`config.mk`:
```
export PLATFORM = ihp-sg13g2
export DESIGN_NAME = uart_rx
export DESIGN_NICKNAME = d
export VERILOG_FILES = /design/src/rtl/uart_rx.sv
export SDC_FILE = /design/constraint.sdc
export NUM_CORES = 1
export LEC_CHECK = 0
export ABC_AREA = 1
export BUFFER_PORTS_ARGS = -buffer_cell sg13g2_buf_4
export CAP_MARGIN = 40
export CORE_ASPECT_RATIO = 1.25
export CORE_MARGIN = 22
export CORE_UTILIZATION = 56
export DETAILED_ROUTE_END_ITERATION = 8
export PLACE_DENSITY = 0.78
export SYNTH_ARGS = -nofsm -noshare
export SYNTH_HDL_FRONTEND = slang
export SYNTH_SLANG_ARGS = --single-unit
```
`constraint.sdc`:
```
create_clock -name sys_clk -period 2.86 [get_ports sys_clk]
set_clock_uncertainty 0.1 [all_clocks]
set_input_delay 0.143 -clock sys_clk [delete_from_list [all_inputs] [get_ports sys_clk]]
set_output_delay 0.143 -clock sys_clk [all_outputs]
set_load 0.005 [all_outputs]
```
`src/rtl/uart_rx.sv`:
```
// uart_rx: 8N1 UART receiver, LSB first.
// The line is synchronised and sampled once at the middle of each bit.
// A correctly framed byte is presented on po_data with a one-cycle po_flag.
// A frame whose stop bit is low gives a one-cycle frame_err instead.
// The baud timing is derived from the same parameters as uart_tx.
module uart_rx #(
  parameter int UART_BAUD_RATE = 9600,
  parameter int CLK_FREQ       = 50_000_000
) (
  input  logic       sys_clk,
  input  logic       sys_rstn,
  input  logic       rx,
  output logic [7:0] po_data,
  output logic       po_flag,
  output logic       frame_err
);

  // Derived timing. These are not overridable: a mismatch with the
  // transmitter must come only from UART_BAUD_RATE / CLK_FREQ.
  localparam int BAUD_CNT_MAX = CLK_FREQ / UART_BAUD_RATE;
  localparam int BAUD_CNT_MID = BAUD_CNT_MAX / 2;
  // The counter only reaches BAUD_CNT_MAX-1, so $clog2(BAUD_CNT_MAX) bits are enough.
  localparam int CNT_W = (BAUD_CNT_MAX > 2) ? $clog2(BAUD_CNT_MAX) : 1;

  localparam logic [CNT_W-1:0] CNT_LAST = CNT_W'(BAUD_CNT_MAX - 1);
  localparam logic [CNT_W-1:0] CNT_MID  = CNT_W'(BAUD_CNT_MID);
  localparam logic [CNT_W-1:0] CNT_ONE  = CNT_W'(1);

  typedef enum logic [1:0] {
    IDLE  = 2'd0,
    START = 2'd1,
    DATA  = 2'd2,
    STOP  = 2'd3
  } state_t;

  state_t           state;
  state_t           state_next;

  // Input conditioning.
  logic             rx_meta;   // first synchroniser stage
  logic             rx_s;      // second stage: the sampled line value
  logic             rx_d;      // third stage, used only for edge detect
  logic [1:0]       sync_fill; // shows when rx_s holds a real pin sample
  logic             armed;     // line has been seen high since reset
  logic             start_edge;

  // Bit timing and data capture.
  logic [CNT_W-1:0] baud_cnt;
  logic [2:0]       bit_idx;
  logic [7:0]       shift_reg;

  // Per-cycle decisions from the output process.
  logic             sample;
  logic             take_bit;
  logic             load_data;
  logic             set_err;

  // Two-flop synchroniser plus an edge-detect flop; all reset to the idle level.
  always_ff @(posedge sys_clk or negedge sys_rstn) begin
    if (!sys_rstn) begin
      rx_meta <= 1'b1;
      rx_s    <= 1'b1;
      rx_d    <= 1'b1;
    end else begin
      // NOTE: non-blocking assignments make each stage take the previous
      // stage's old value, so this really is a three-flop chain. Blocking
      // assignments would let rx pass straight through in one cycle.
      rx_meta <= rx;
      rx_s    <= rx_meta;
      rx_d    <= rx_s;
    end
  end

  // Arm start detection only after a real high level has been sampled.
  // The flops reset to 1. If the line is low at release, that would look
  // like a falling edge, so detection waits for a genuine high first.
  always_ff @(posedge sys_clk or negedge sys_rstn) begin
    if (!sys_rstn) begin
      sync_fill <= 2'b00;
      armed     <= 1'b0;
    end else begin
      sync_fill <= {sync_fill[0], 1'b1};
      if (sync_fill[1] && rx_s) begin
        armed <= 1'b1;
      end
    end
  end

  assign start_edge = armed && rx_d && !rx_s;

  // Baud counter: held at 0 in IDLE and on the way back to IDLE, otherwise
  // it wraps every bit period. It keeps running across START/DATA/STOP.
  always_ff @(posedge sys_clk or negedge sys_rstn) begin
    if (!sys_rstn) begin
      baud_cnt <= '0;
    end else if (state == IDLE || state_next == IDLE) begin
      baud_cnt <= '0;
    end else if (baud_cnt == CNT_LAST) begin
      baud_cnt <= '0;
    end else begin
      baud_cnt <= baud_cnt + CNT_ONE;
    end
  end

  // FSM state register.
  always_ff @(posedge sys_clk or negedge sys_rstn) begin
    if (!sys_rstn) begin
      state <= IDLE;
    end else begin
      state <= state_next;
    end
  end

  // FSM next-state logic.
  always_comb begin
    // NOTE: assigning a default first means every path drives state_next,
    // so no latch is inferred when a branch has nothing to change.
    state_next = state;
    unique case (state)
      IDLE: begin
        if (start_edge) begin
          state_next = START;
        end
      end
      START: begin
        // If the line is high again at mid start bit, it was a glitch.
        if (sample) begin
          state_next = rx_s ? IDLE : DATA;
        end
      end
      DATA: begin
        if (sample && bit_idx == 3'd7) begin
          state_next = STOP;
        end
      end
      STOP: begin
        // Leave at mid stop bit so a back-to-back start edge is not missed.
        if (sample) begin
          state_next = IDLE;
        end
      end
      default: state_next = IDLE;
    endcase
  end

  // FSM output decisions, made at the mid-bit sample point.
  always_comb begin
    sample    = (baud_cnt == CNT_MID);
    take_bit  = 1'b0;
    load_data = 1'b0;
    set_err   = 1'b0;
    unique case (state)
      DATA:    take_bit  = sample;
      STOP: begin
        load_data = sample && rx_s;
        set_err   = sample && !rx_s;
      end
      default: ;
    endcase
  end

  // Bit index and shift register: data bits are stored LSB first.
  always_ff @(posedge sys_clk or negedge sys_rstn) begin
    if (!sys_rstn) begin
      bit_idx   <= 3'd0;
      // NOTE: the shift register is reset only to keep it deterministic.
      // Its contents are never visible until all eight bits are overwritten.
      shift_reg <= 8'h00;
    end else begin
      if (state == START && sample) begin
        bit_idx <= 3'd0;
      end else if (take_bit) begin
        bit_idx            <= bit_idx + 3'd1;
        shift_reg[bit_idx] <= rx_s;
      end
    end
  end

  // Registered outputs. The two pulses are mutually exclusive by
  // construction, and po_data moves only when po_flag rises.
  always_ff @(posedge sys_clk or negedge sys_rstn) begin
    if (!sys_rstn) begin
      po_data   <= 8'h00;
      po_flag   <= 1'b0;
      frame_err <= 1'b0;
    end else begin
      po_flag   <= load_data;
      frame_err <= set_err;
      if (load_data) begin
        po_data <= shift_reg;
      end
    end
  end

endmodule

```
==> results of run 1 <==
-- cell usage in the layout, fill, tap and decap left out --
master                Yosys  routed
sg13g2_a21o_1             1       1
sg13g2_xnor2_1            2       2
sg13g2_o21ai_1           11      11
sg13g2_buf_1              1      10
sg13g2_nand3_1            5       5
sg13g2_a21oi_1            8       8
sg13g2_nor2b_2            1       1
sg13g2_dfrbpq_1          42      42
sg13g2_nand4_1            4       4
sg13g2_and3_1             2       2
sg13g2_or2_1              1       1
sg13g2_tiehi              1       1
sg13g2_nor2_2             1       1
sg13g2_mux2_1             5       5
sg13g2_buf_4              0      21
sg13g2_nor2_1            26      26
sg13g2_inv_1             24      30
sg13g2_nand2b_2           1       1
sg13g2_nor3_2             2       2
sg13g2_xor2_1             1       1
sg13g2_nand2_1           25      25
sg13g2_nor2b_1            1       1
sg13g2_dlygate4sd3_1      0       2
sg13g2_and4_1             1       1
sg13g2_nor3_1            16      16
sg13g2_nand2b_1           2       2
-- critical path: cells and delay by family (launching register included) --
kind / cells / cell delay, ns
DFF: 1 / 0.21
and+or+nand+nor: 7 / 1.07
-- cell type report --
cell class	count	area, um2	area share
sequential	42	2060	0.555
multi-input combinational	116	1070	0.289
clock buffer	9	131	0.0352
timing repair buffer	24	279	0.0753
tie	1	7.26	0.00196
inverter	24	131	0.0352
clock inverter	6	32.7	0.00881
-- power by group through the flow --
| stage | sequential (W) | combinational, W | clock (W) |
|---|---|---|---|
| floorplan | 0.000895 | 0.0000700 | 0 |
| global placement | 0.000901 | 0.0000903 | 0 |
| detailed placement | 0.000904 | 0.0000953 | 0 |
| CTS | 0.000894 | 0.0000976 | 0.000259 |
| global route | 0.000898 | 0.000109 | 0.000278 |
| finish | 0.000895 | 0.0000974 | 0.000251 |
-- metal layers --
metal / GRT usage / vias up
Metal5: 0 / -
Metal1: - / 708
Metal3: 0.0642 / 32
Metal4: 0.00256 / 0
Metal2: 0.131 / 589
-- cell families after synthesis --
group / Yosys count / synth area share
compound gates: 20 / 0.0562
xor+xnor: 3 / 0.0132
buf+inv: 27 / 0.0474
flops: 42 / 0.625
mux: 5 / 0.0276
other cells: 1 / 0.00221
simple gates: 88 / 0.228
-- through the flow --
stage	power [W]	utilization
floorplan	0.000965	-
global placement	0.000991	0.620
detailed placement	0.000999	0.620
CTS	0.00125	0.654
global route	0.00129	0.654
finish	0.00124	0.654
-- path summary, 6_finish.rpt --
path,from,to,slack (ns),depth (start not counted)
max reg2reg,baud_cnt[0],baud_cnt[12],1.36,7
min,sync_fill[0],sync_fill[1],0.1,0
max in group asynchronous,sys_rstn,po_data[1],1.66,5
min reg2reg,sync_fill[0],sync_fill[1],0.1,0
min in group asynchronous,sys_rstn,baud_cnt[10],0.37,2
max,baud_cnt[0],baud_cnt[12],1.36,7
-- repair_timing --
item | CTS | global route
setup buffers | 0 | 0
hold endpoints to repair | 2 | 0
hold buffers | 2 | 0
==> results list, run 1 <==
- Routed Metal2 length: 2660 um
- Number of max-fanout violations in the final report: 0
- CP endpoint kind: flop
- In this run the horizontal extent of the chip is 113 um.
- Count of pins on the block boundary: 13
- Post-synthesis average cell area: 17.7 um2
- Clock latency on the worst-skew pair, taken at its later pin, is 0.23 ns.
- GRT Total Usage: 0.0476
- Endpoint arrival time on the critical path: 1.51 ns
- Dividing total power by cell area gives a power density of 335 mW/mm2.
- Of the total power, combinational logic draws 0.078.
- Net count of the mapped netlist: 189
- Row generation in the floorplan step produced 22 rows.
- Of the post-synthesis cell area, the dominant cell type holds 0.625.
* Slowest-stage cell, CP: sg13g2_dfrbpq_1
* Synthesized instance count: 186
- Cell internal pwr: 0.00103 W
- Total non-filler cell area in the finished layout: 0.00371 mm2
- The final hold violation count came to 0.
- In this run the remaining antenna-violating nets after routing total 0.
- Flip-flop and latch count after synthesis: 42
* RSZ-0062 raised after global routing: false
- The number of clock buffers added by TritonCTS is 9.
* Max Slew Vio Count: 0
- The share of the Yosys chip area taken by registers is 0.625.
- The first global-routing pass estimated 7670 um of wire.
- The critical path goes through nand3_1 > nor3_2 > nand4_1 > nor3_2 > nand3_1 > nand2b_2 > nor2b_2.
* Area delta synth->final: 12.7%
* Leakage power summed over all cells: 143 nW
- Sum of overflow across all layers after global routing: 0
- Result of the run: completed
- For this run, the number of Yosys warnings is 1.
* Initial antenna violation count: 0
* Final setup TNS: 0 ns
- Last weighted congestion value of the routability-driven placer: 0.481
- CTS tree: done
- Timing-limited maximum frequency: 666 MHz
- After clock tree synthesis, the repair step resized 0 gates.
- The worst hold path belongs to the class reg2reg.
* HPWL Detailed: 3560 um
* Period utilization: 0.525
- Before CTS, the worst setup slack after placement is 1.38 ns.
- Dividing the detail-routed wire length by the instance count gives 21.2 um.
- Of all nets on the critical path, the largest fanout is 5.
- The floorplan step set the die height to 130 um.
- Setup violators final: 0
* Max-slew headroom at the worst pin: 0.905
* Switching part of the total power: 0.174
- The commonest cells after synthesis are sg13g2_dfrbpq_1 (42), sg13g2_nor2_1 (26), sg13g2_nand2_1 (25).
- Number of fill cells: 275
- Worst ir drop on vdd: 2.04 mV
* Sequential power share: 0.720
* DR top layer: Metal4
* Count of vias placed by the detailed router: 1,329
* Routed wire length on Metal3: 1860 um
- Ratio of cells with drive above 1 in the final layout: 0.117
- Summing all placed instances gives a cell area of 0.00351 mm2.
* Required time worst endpoint: 2.86 ns
* Detailed-route vias per instance: 5.99
- Most frequently used cell type in the post-synthesis netlist: sg13g2_dfrbpq_1
- Number of H-tree levels: 3
* Clock power frac: 0.202
- The number of global-route vias before repair is 1,282.
- Post-layout net count: 221
* DRC violation count after routing: 0
- The finished layout holds 222 standard cells, fillers aside.
- Entering global routing, the biggest net connects 9 pins.
- The worst setup path is of the reg2reg kind.
- Largest stage delay, worst path: 0.21 ns
- Metal4 wirelength from detailed routing: 199 um
* Largest register FFs: 13
* Synth Cell Area: 0.00329 mm2
* Area inside the core boundary: 0.00567 mm2
* Most used DFF post-synth: sg13g2_dfrbpq_1
- Length of the first detailed-routing pass in iterations: 4
- Number of placed cells counting well taps: 205
- Minimum clock period after layout: 1.50 ns
- Min setup slack post-route: 1.36 ns
- After synthesis, the cell types taking the most area are sg13g2_dfrbpq_1 (63%), sg13g2_nor2_1 (5.7%), sg13g2_nand2_1 (5.5%), sg13g2_nor3_1 (4.4%), sg13g2_inv_1 (4.0%).
- STA classifies the critical path startpoint as a flop.
* Effective utilization at floorplan: 0.581
- Worst-path clk slew: 0.04 ns
* Largest area contributor in the synthesized netlist: sg13g2_dfrbpq_1
- Cell at the root of the clock tree: sg13g2_buf_4
- Hold Worst Slack: 0.0958 ns
- Total number of clock tree sinks: 42
- The number of antenna diodes in the final layout is 0.
* Worst-case clock buffer depth: 2
- Count of buffers inserted at the top-level ports: 12
* N_taps: 0
* Overall routed net length: 4710 um
- For this design the total switching power over the nets is 0.000216 W.
- Distinct cell type count of the synthesized netlist: 25
- The first routing iteration left 49 violations.
* Maximum Capacitance Violations: 0
* Die area: 0.0146 mm2
- Transition time of the tightest slew-check pin: 0.237 ns
Power figures use the tool's default switching activity.
==> run 2: changes to the inputs <==
CORE_UTILIZATION = 52   (was 56)
PLACE_DENSITY = 0.76   (was 0.78)
clock period = 1.2 ns   (was 2.86 ns; I/O delays follow)
==> run 2 against run 1 <==
Against the previous run:
- the flow now finishes with violations (negative setup slack)
- sequential share of layout area fell by 7.1 points
- worst setup slack lost 1.6 ns
- routed wire length grew 21%
- register-to-register slack worse by 1.6 ns
- global-route usage up 0.65 points
- sequential cell count is the same
- clock power up 140%
==> results list, run 2 (synthesis results as in run 1) <==
- Number of max-fanout violations in the final report: 0 (unchanged)
- Placed Area: 0.00378 mm2 (was 0.00351 mm2)
* Via count of the first global-routing pass: 1,450 (was 1,282)
* Total number of clock tree sinks: 42 (unchanged)
- The width of the die came to 115 um (was 113 um).
* Most common library cell in the layout ignoring fill and taps: sg13g2_buf_1 (was sg13g2_dfrbpq_1)
- Critical Path Source Type: flop (unchanged)
- Result of the run: complete, but fails checks (was completed)
- The overall fraction of global-route tracks in use is 0.0540 (was 0.0476).
- DRC violation count after routing: 0 (unchanged)
* CP Class: reg2reg (unchanged)
- Worst hold-check path type: reg2reg (unchanged)
- Largest net degree at the start of global routing: 9 (unchanged)
- Slowest-stage cell, CP: sg13g2_dfrbpq_2 (was sg13g2_dfrbpq_1)
* Sum of overflow across all layers after global routing: 0 (unchanged)
- Minimum clock period after layout: 1.41 ns (was 1.50 ns)
* Max Slew Vio Count: 0 (unchanged)
- Sequence of cells on the critical path: buf_2 > nand3_1 > nor3_2 > nand4_1 > nor3_2 > nand3_1 > nand2b_2 > nor2b_2 (was nand3_1 > nor3_2 > nand4_1 > nor3_2 > nand3_1 > nand2b_2 > nor2b_2)
- Die area: 0.0153 mm2 (was 0.0146 mm2)
- Y dimension of the die: 133 um (was 130 um)
* Transition time of the tightest slew-check pin: 0.199 ns (was 0.237 ns)
- The count of nets left with antenna violations after detail routing was 0 (unchanged).
- DRC marker count from the first detailed-route iteration: 68 (was 49)
- First-pass GRT wire length: 8820 um (was 7670 um)
- The total number of placement rows was 23 (was 22).
- Most used cells in the layout excluding fill and tap cells: sg13g2_buf_1 (46), sg13g2_dfrbpq_1 (36), sg13g2_inv_1 (26), sg13g2_buf_4 (22), sg13g2_nand2_1 (18) (was sg13g2_dfrbpq_1 (42), sg13g2_inv_1 (30), sg13g2_nor2_1 (26), sg13g2_nand2_1 (25), sg13g2_buf_4 (21))
- Routed Metal2 length: 3200 um (was 2660 um)
- Power per cell area: 734 mW/mm2 (was 335 mW/mm2)
- The final worst setup slack was -0.209 ns (was 1.36 ns).
* Area delta synth->final: 29.9% (was 12.7%)
- Maximum Capacitance Violations: 0 (unchanged)
- Length of the first detailed-routing pass in iterations: 4 (unchanged)
* Final antenna diode count: 0 (unchanged)
* Area inside the core boundary: 0.00618 mm2 (was 0.00567 mm2)
- The peak ir drop on the vdd network is 6.87 mV (was 2.04 mV).
- The initial core utilization is 0.533 (was 0.581).
- CP endpoint kind: flop (unchanged)
- Largest stage delay, worst path: 0.20 ns (was 0.21 ns)
- The relative max-transition margin came to 0.921 (was 0.905).
- Count of pins on the block boundary: 13 (unchanged)
- Required time worst endpoint: 1.21 ns (was 2.86 ns)
- The count of placed standard cells including taps is 239 (was 205).
* Worst-case clock buffer depth: 2 (unchanged)
- The cell at the root of the clock tree is sg13g2_buf_4 (unchanged).
* Endpoint arrival time on the critical path: 1.42 ns (was 1.51 ns)
* N_taps: 0 (unchanged)
* Number of cells in the finished layout apart from fillers: 268 (was 222)
- Worst-path clk slew: 0.04 ns (about the same)
- Timing-limited maximum frequency: 710 MHz (was 666 MHz)
- Number of endpoints with negative hold slack in the final report: 0 (unchanged)
- Initial antenna violation count: 0 (unchanged)
* Routed wire length on Metal3: 2010 um (was 1860 um)
- The number of flip-flops in the largest register came to 13 (unchanged).
* Detailed-route vias per instance: 5.75 (was 5.99)
- The global placer's final weighted congestion came to 0.469 (was 0.481).
* Period utilization: 1.17 (was 0.525)
* Flop-to-flop setup slack: -0.21 ns (was 1.36 ns)
- HPWL Detailed: 4130 um (was 3560 um)
- The total number of vias is 1,540 (was 1,329).
* Leakage power summed over all cells: 148 nW (was 143 nW)
- Overall routed net length: 5680 um (was 4710 um)
* Ratio of cells with drive above 1 in the final layout: 0.295 (was 0.117)
- The length of routed Metal4 wiring came to 457 um (was 199 um).
- Largest driver fanout on the critical path: 4 (was 5)
- RSZ-0062 raised after global routing: true (was false).
- Final design utilization: 0.692 (was 0.654)
* Clock insertion delay at the later pin of the skew report: 0.22 ns (was 0.23 ns)
- WL/cell: 21.2 um (about the same)
- Failing checks: negative setup slack
* Total non-filler cell area in the finished layout: 0.00428 mm2 (was 0.00371 mm2)
* Post-layout net count: 267 (was 221)
* Number of buffers created by CTS: 9 (unchanged)
* Number of H-tree levels: 3 (unchanged)
- CTS tree: done (unchanged)
- The number of port buffers was 12 (unchanged).
- Setup violators final: 28 (was 0)
-- run 2: cell types whose count changed in the layout (fill, tap and decap cells not counted), moves of 6 or more --
| cell | change |
|---|---|
| sg13g2_nor2_1 | -13 |
| sg13g2_nor2_2 | +13 |
| sg13g2_nor3_2 | +11 |
| sg13g2_dfrbpq_1 | -6 |
| sg13g2_nand2_2 | +7 |
| sg13g2_dfrbpq_2 | +6 |
| sg13g2_buf_2 | +7 |
| sg13g2_nand2_1 | -7 |
| sg13g2_nor3_1 | -11 |
| sg13g2_buf_1 | +36 |
-- run 2: worst max-delay path: cells and delay by family (launching register included) --
family | cells | cell delay (ns)
simple gates | 7 | 0.91
flops | 1 | 0.20
buf+inv | 1 | 0.08
-- run 2: metal layers --
metal   up-vias  part of all wire  GRT usage
Metal2      677              0.56      0.152
Metal5        -            0.0011          0
Metal1      796                 -          -
Metal3       64              0.35     0.0713
Metal4        3             0.081    0.00156
-- run 2: timing repair --
action / in CTS / in global routing
resized for setup: 30 / 20
setup buffers: 15 / 6
pin swaps: 5 / 16
endpoints found under the setup margin: 28 / 32
hold buffers: 2 / 0
endpoints found under the hold margin: 6 / 0
-- run 2: path summary, 6_finish.rpt --
path | start | cells past startpoint | to
min in group asynchronous | sys_rstn | 2 | baud_cnt[11]
max in group asynchronous | sys_rstn | 4 | state[1]
hold / removal | sync_fill[0] | 0 | sync_fill[1]
setup reg to reg | baud_cnt[0] | 8 | baud_cnt[12]
hold reg to reg | sync_fill[0] | 0 | sync_fill[1]
setup / recovery | baud_cnt[0] | 8 | baud_cnt[12]
-- run 2: report_power, final --
part / switching [W] / internal (W)
registers: 0.0000477 / 0.00207
clock network: 0.000302 / 0.000290
logic: 0.000231 / 0.000198
total: 0.000580 / 0.00256
-- run 2: layout make-up --
cell class	count	area, um2
Tie cell	1	7.26
Timing Repair Buffer	70	666
Inverter	24	142
Multi-Input combinational cell	116	1230
Clock buffer	9	131
Sequential cell	42	2070
Fill cell	275	1900
Clock inverter	6	32.7
-- run 2: stage by stage --
stage | worst slack (ns) | hold slack [ns] | TNS, ns | total power [W]
3_5_place_dp | -0.218 | 0.0860 | -2.90 | 0.00248
5_1_grt | -0.278 | 0.100 | -5.26 | 0.00325
3_3_place_gp | -0.141 | 0.0843 | -1.66 | 0.00245
6_report | -0.209 | 0.0964 | -2.99 | 0.00314
2_1_floorplan | -0.0663 | 0.0108 | -0.0938 | 0.00231
4_1_cts | -0.142 | 0.0966 | -2.27 | 0.00311
==> run 3: changes to the inputs <==
ABC_AREA = unset   (was 1)
CORE_UTILIZATION = 53   (was 52)
HOLD_SLACK_MARGIN = 0.02   (was unset)
PLACE_DENSITY = 0.77   (was 0.76)
==> run 3 against run 2 <==
Against the previous run:
- the flow still finishes with violations (negative setup slack)
- sequential cell count unchanged
- final cell count decreased by 6.0%
- die area increased by 2.7%
- fmax increased by 12%
- via count increased by 1.2%
- sequential share of layout area decreased by 1.8 points
- combinational power increased by 8.4%
- sequential power decreased by 3%
- clock power increased by 3%
- register-to-register slack improved by 0.15 ns
- largest cell class unchanged
==> results list, run 3 <==
- Required time worst endpoint: 1.21 ns (about the same)
- The number of sinks handled by clock tree synthesis is 42 (unchanged).
* CTS tree: done (unchanged)
- Most used cells in the layout excluding fill and tap cells: sg13g2_dfrbpq_1 (38), sg13g2_buf_1 (38), sg13g2_buf_4 (23), sg13g2_inv_1 (18), sg13g2_mux2_1 (17) (was sg13g2_buf_1 (46), sg13g2_dfrbpq_1 (36), sg13g2_inv_1 (26), sg13g2_buf_4 (22), sg13g2_nand2_1 (18))
- The leftover overflow at the end of global routing is 0 (unchanged).
- Last weighted congestion value of the routability-driven placer: 0.493 (was 0.469)
* Y dimension of the die: 135 um (was 133 um)
- Number of max-fanout violations in the final report: 0 (unchanged)
* DRC violation count after routing: 0 (unchanged)
- Most used DFF post-synth: sg13g2_dfrbpq_1 (unchanged)
- The core footprint came to 0.00630 mm2 (was 0.00618 mm2).
* CP endpoint kind: flop (unchanged)
- RSZ-0062 raised after global routing: true (unchanged).
- Leading post-synthesis cells by cell area: sg13g2_dfrbpq_1 (59%), sg13g2_mux2_1 (8.8%), sg13g2_xnor2_1 (4.2%), sg13g2_nor3_1 (3.9%), sg13g2_nand4_1 (3.7%) (was sg13g2_dfrbpq_1 (63%), sg13g2_nor2_1 (5.7%), sg13g2_nand2_1 (5.5%), sg13g2_nor3_1 (4.4%), sg13g2_inv_1 (4.0%))
- The class of the worst hold path is reg2reg (unchanged).
- Maximum Capacitance Violations: 0 (unchanged)
* Final antenna diode count: 0 (unchanged)
- The overall power of the completed layout came to 0.00313 W (was 0.00314 W).
- Min setup slack post-route: -0.0565 ns (was -0.209 ns)
- GRT Total Usage: 0.0541 (was 0.0540)
- The number of global-route vias before repair came to 1,486 (was 1,450).
- The cell at the root of the clock tree was sg13g2_buf_4 (unchanged).
- The proportion of power drawn by flip-flops and latches came to 0.657 (was 0.675).
- Period utilization: 1.05 (was 1.17)
* Minimum clock period after layout: 1.26 ns (was 1.41 ns)
- The number of detailed-route iterations in the first pass came to 4 (unchanged).
* Largest area contributor in the synthesized netlist: sg13g2_dfrbpq_1 (unchanged)
- The share of cells above drive strength 1 came to 0.242 (was 0.295).
- The number of flip-flops in the largest register came to 13 (unchanged).
* HPWL Detailed: 4420 um (was 4130 um)
* DRC marker count from the first detailed-route iteration: 127 (was 68)
* Worst ir drop on vdd: 8.99 mV (was 6.87 mV)
- Clock insertion delay at the later pin of the skew report: 0.23 ns (was 0.22 ns)
- The class of the most critical setup path was reg2reg (unchanged).
* Flip-flop and latch count after synthesis: 42 (unchanged)
- The width of the die is 117 um (was 115 um).
- Overall routed net length: 5990 um (was 5680 um)
- Post-synth top area share: 0.588 (was 0.625)
- Result of the run: complete, but fails checks (unchanged)
- The area of all placed cells without fillers was 0.00443 mm2 (was 0.00428 mm2).
- The count of placed standard cells including taps came to 225 (was 239).
* Area delta synth->final: 26.7% (was 29.9%)
- Largest driver fanout on the critical path: 4 (unchanged)
- The number of port buffers came to 12 (unchanged).
* Worst-path clk slew: 0.05 ns (was 0.04 ns)
- The standby leakage power was 148 nW (about the same).
- The number of warnings issued by yosys was 1 (unchanged).
- Failing checks: negative setup slack (unchanged).
- N_taps: 0 (unchanged)
* Number of endpoints with negative hold slack in the final report: 0 (unchanged)
- Number of buffers created by CTS: 9 (unchanged)
- Switching part of the total power: 0.202 (was 0.185)
* Clock power frac: 0.195 (was 0.189)
* Effective utilization at floorplan: 0.555 (was 0.533)
- The relative max-transition margin is 0.888 (was 0.921).
- Largest net degree at the start of global routing: 9 (unchanged)
- Worst-case clock buffer depth: 2 (unchanged)
* Detailed-route vias per instance: 6.18 (was 5.75)
- Synth Cell Area: 0.00350 mm2 (was 0.00329 mm2)
- The number of antenna violations at the first check in global routing is 0 (unchanged).
- Net count of the mapped netlist: 178 (was 189)
- The final count of negative-setup-slack endpoints is 14 (was 28).
- The die outline area is 0.0157 mm2 (was 0.0153 mm2).
- The switching power of the nets is 0.000632 W (was 0.000580 W).
* Number of H-tree levels: 3 (unchanged)
- The global-route wire length before repair is 9280 um (was 8820 um).
* WL/cell: 23.8 um (was 21.2 um)
* Cell internal pwr: 0.00249 W (was 0.00256 W)
- The max-slew violation count came to 0 (unchanged).
- Sequential area share after synthesis: 0.588 (was 0.625)
- The total number of nets in the final design is 250 (was 267).
- The total cell area at the placement stage was 0.00398 mm2 (was 0.00378 mm2).
* Count of pins on the block boundary: 13 (unchanged)
- Number of placement rows: 23 (unchanged)
- Endpoint arrival time on the critical path: 1.26 ns (was 1.42 ns)
- The cell with the most instances after synthesis is sg13g2_dfrbpq_1 (unchanged).
* Power per cell area: 706 mW/mm2 (was 734 mW/mm2)
* Transition time of the tightest slew-check pin: 0.280 ns (was 0.199 ns)
- Post-DRT Antenna Nets: 0 (unchanged)
- The number of distinct library cells after synthesis was 28 (was 25).
- Post-synthesis average cell area: 20.0 um2 (was 17.7 um2)
* Critical Path Source Type: flop (unchanged)
* Timing-limited maximum frequency: 796 MHz (was 710 MHz)
- Hold Worst Slack: 0.0972 ns (was 0.0964 ns)
- Number of cells in the finished layout apart from fillers: 252 (was 268)
- Synthesized instance count: 175 (was 186)
- Top cells by count, synth: sg13g2_dfrbpq_1 (42), sg13g2_mux2_1 (17), sg13g2_nor3_1 (15) (was sg13g2_dfrbpq_1 (42), sg13g2_nor2_1 (26), sg13g2_nand2_1 (25))
- The total number of vias is 1,558 (was 1,540).
- Gate power share: 0.149 (was 0.137)
## run 3: cell count changes after synthesis, sizes merged, moves of 6 or more
cell | before | now
nor2 | 27 | 12
nor4 | 0 | 10
inv | 24 | 12
mux2 | 5 | 17
nand2 | 25 | 8
o21ai | 11 | 5
nand3 | 5 | 11
a21oi | 8 | 1
nand4 | 4 | 12
xnor2 | 2 | 10
## run 3: stage by stage
stage	setup slack, ns	utilization	setup TNS (ns)
4_1_cts	-0.0486	0.678	-0.296
3_5_place_dp	-0.0530	0.631	-0.405
3_3_place_gp	-0.00990	0.631	-0.00990
6_report	-0.0565	0.703	-0.265
5_1_grt	-0.141	0.703	-1.87
2_1_floorplan	-0.0994	-	-0.821
## run 3: power by group through the flow
stage                     sequential, W  combinational (W)  clock, W
after floorplan                 0.00209           0.000198         0
after global placement          0.00207           0.000368         0
after detailed placement        0.00207           0.000389         0
after CTS                       0.00205           0.000423  0.000622
after global routing            0.00206           0.000507  0.000680
final                           0.00205           0.000465  0.000608
## run 3: repair_timing
action / in CTS / in global routing
endpoints found under the hold margin: 3 / 0
resized for setup: 11 / 16
setup endpoints to repair: 23 / 32
pin swaps: 7 / 12
setup buffers: 5 / 5
hold buffers: 2 / 0
cloned: 0 / 0
## run 3: cell families after synthesis
family | share of synthesized area
AND/OR/NAND/NOR | 0.211
multiplexers | 0.0882
other | 0.00208
flip-flops | 0.588
XOR/XNOR | 0.0457
AO/OA/AOI/OAI | 0.0265
buffers and inverters | 0.0379
## run 3: routing by layer
layer | vias to the layer above | GRT usage | wire length, um | share of wire
Metal2 | 674 | 0.160 | 3410 | 0.57
Metal5 | - | 0 | 0 | 0
Metal3 | 77 | 0.0691 | 2130 | 0.36
Metal4 | 0 | 0.00156 | 453 | 0.076
Metal1 | 807 | - | - | -
## run 3: final cells by class
class / count / area (um2)
fill: 267 / 1870
inverter: 12 / 65.3
timing repair buffer: 67 / 675
sequential: 42 / 2060
clock buffer: 10 / 138
multi-input combinational: 114 / 1450
tie: 1 / 7.26
clock inverter: 6 / 32.7
## run 3: worst max-delay path, stage by stage (launching register included)
cell and delay [ns]:
sg13g2_dfrbpq_2 0.20, sg13g2_nand3_1 0.13, sg13g2_nor4_2 0.15, sg13g2_buf_2 0.15, sg13g2_buf_2 0.11, sg13g2_nand4_1 0.15, sg13g2_mux2_1 0.16
## run 3: path summary, 6_finish.rpt
kind / from / endpoint / slack, ns / cells after the start
hold / removal: rx_meta / rx_s / 0.1 / 0
setup reg to reg: baud_cnt[2] / shift_reg[5] / -0.06 / 6
min in group asynchronous: sys_rstn / shift_reg[6] / 0.32 / 2
max in group asynchronous: sys_rstn / po_data[7] / 0.34 / 4
hold reg to reg: rx_meta / rx_s / 0.1 / 0
setup / recovery: baud_cnt[2] / shift_reg[5] / -0.06 / 6
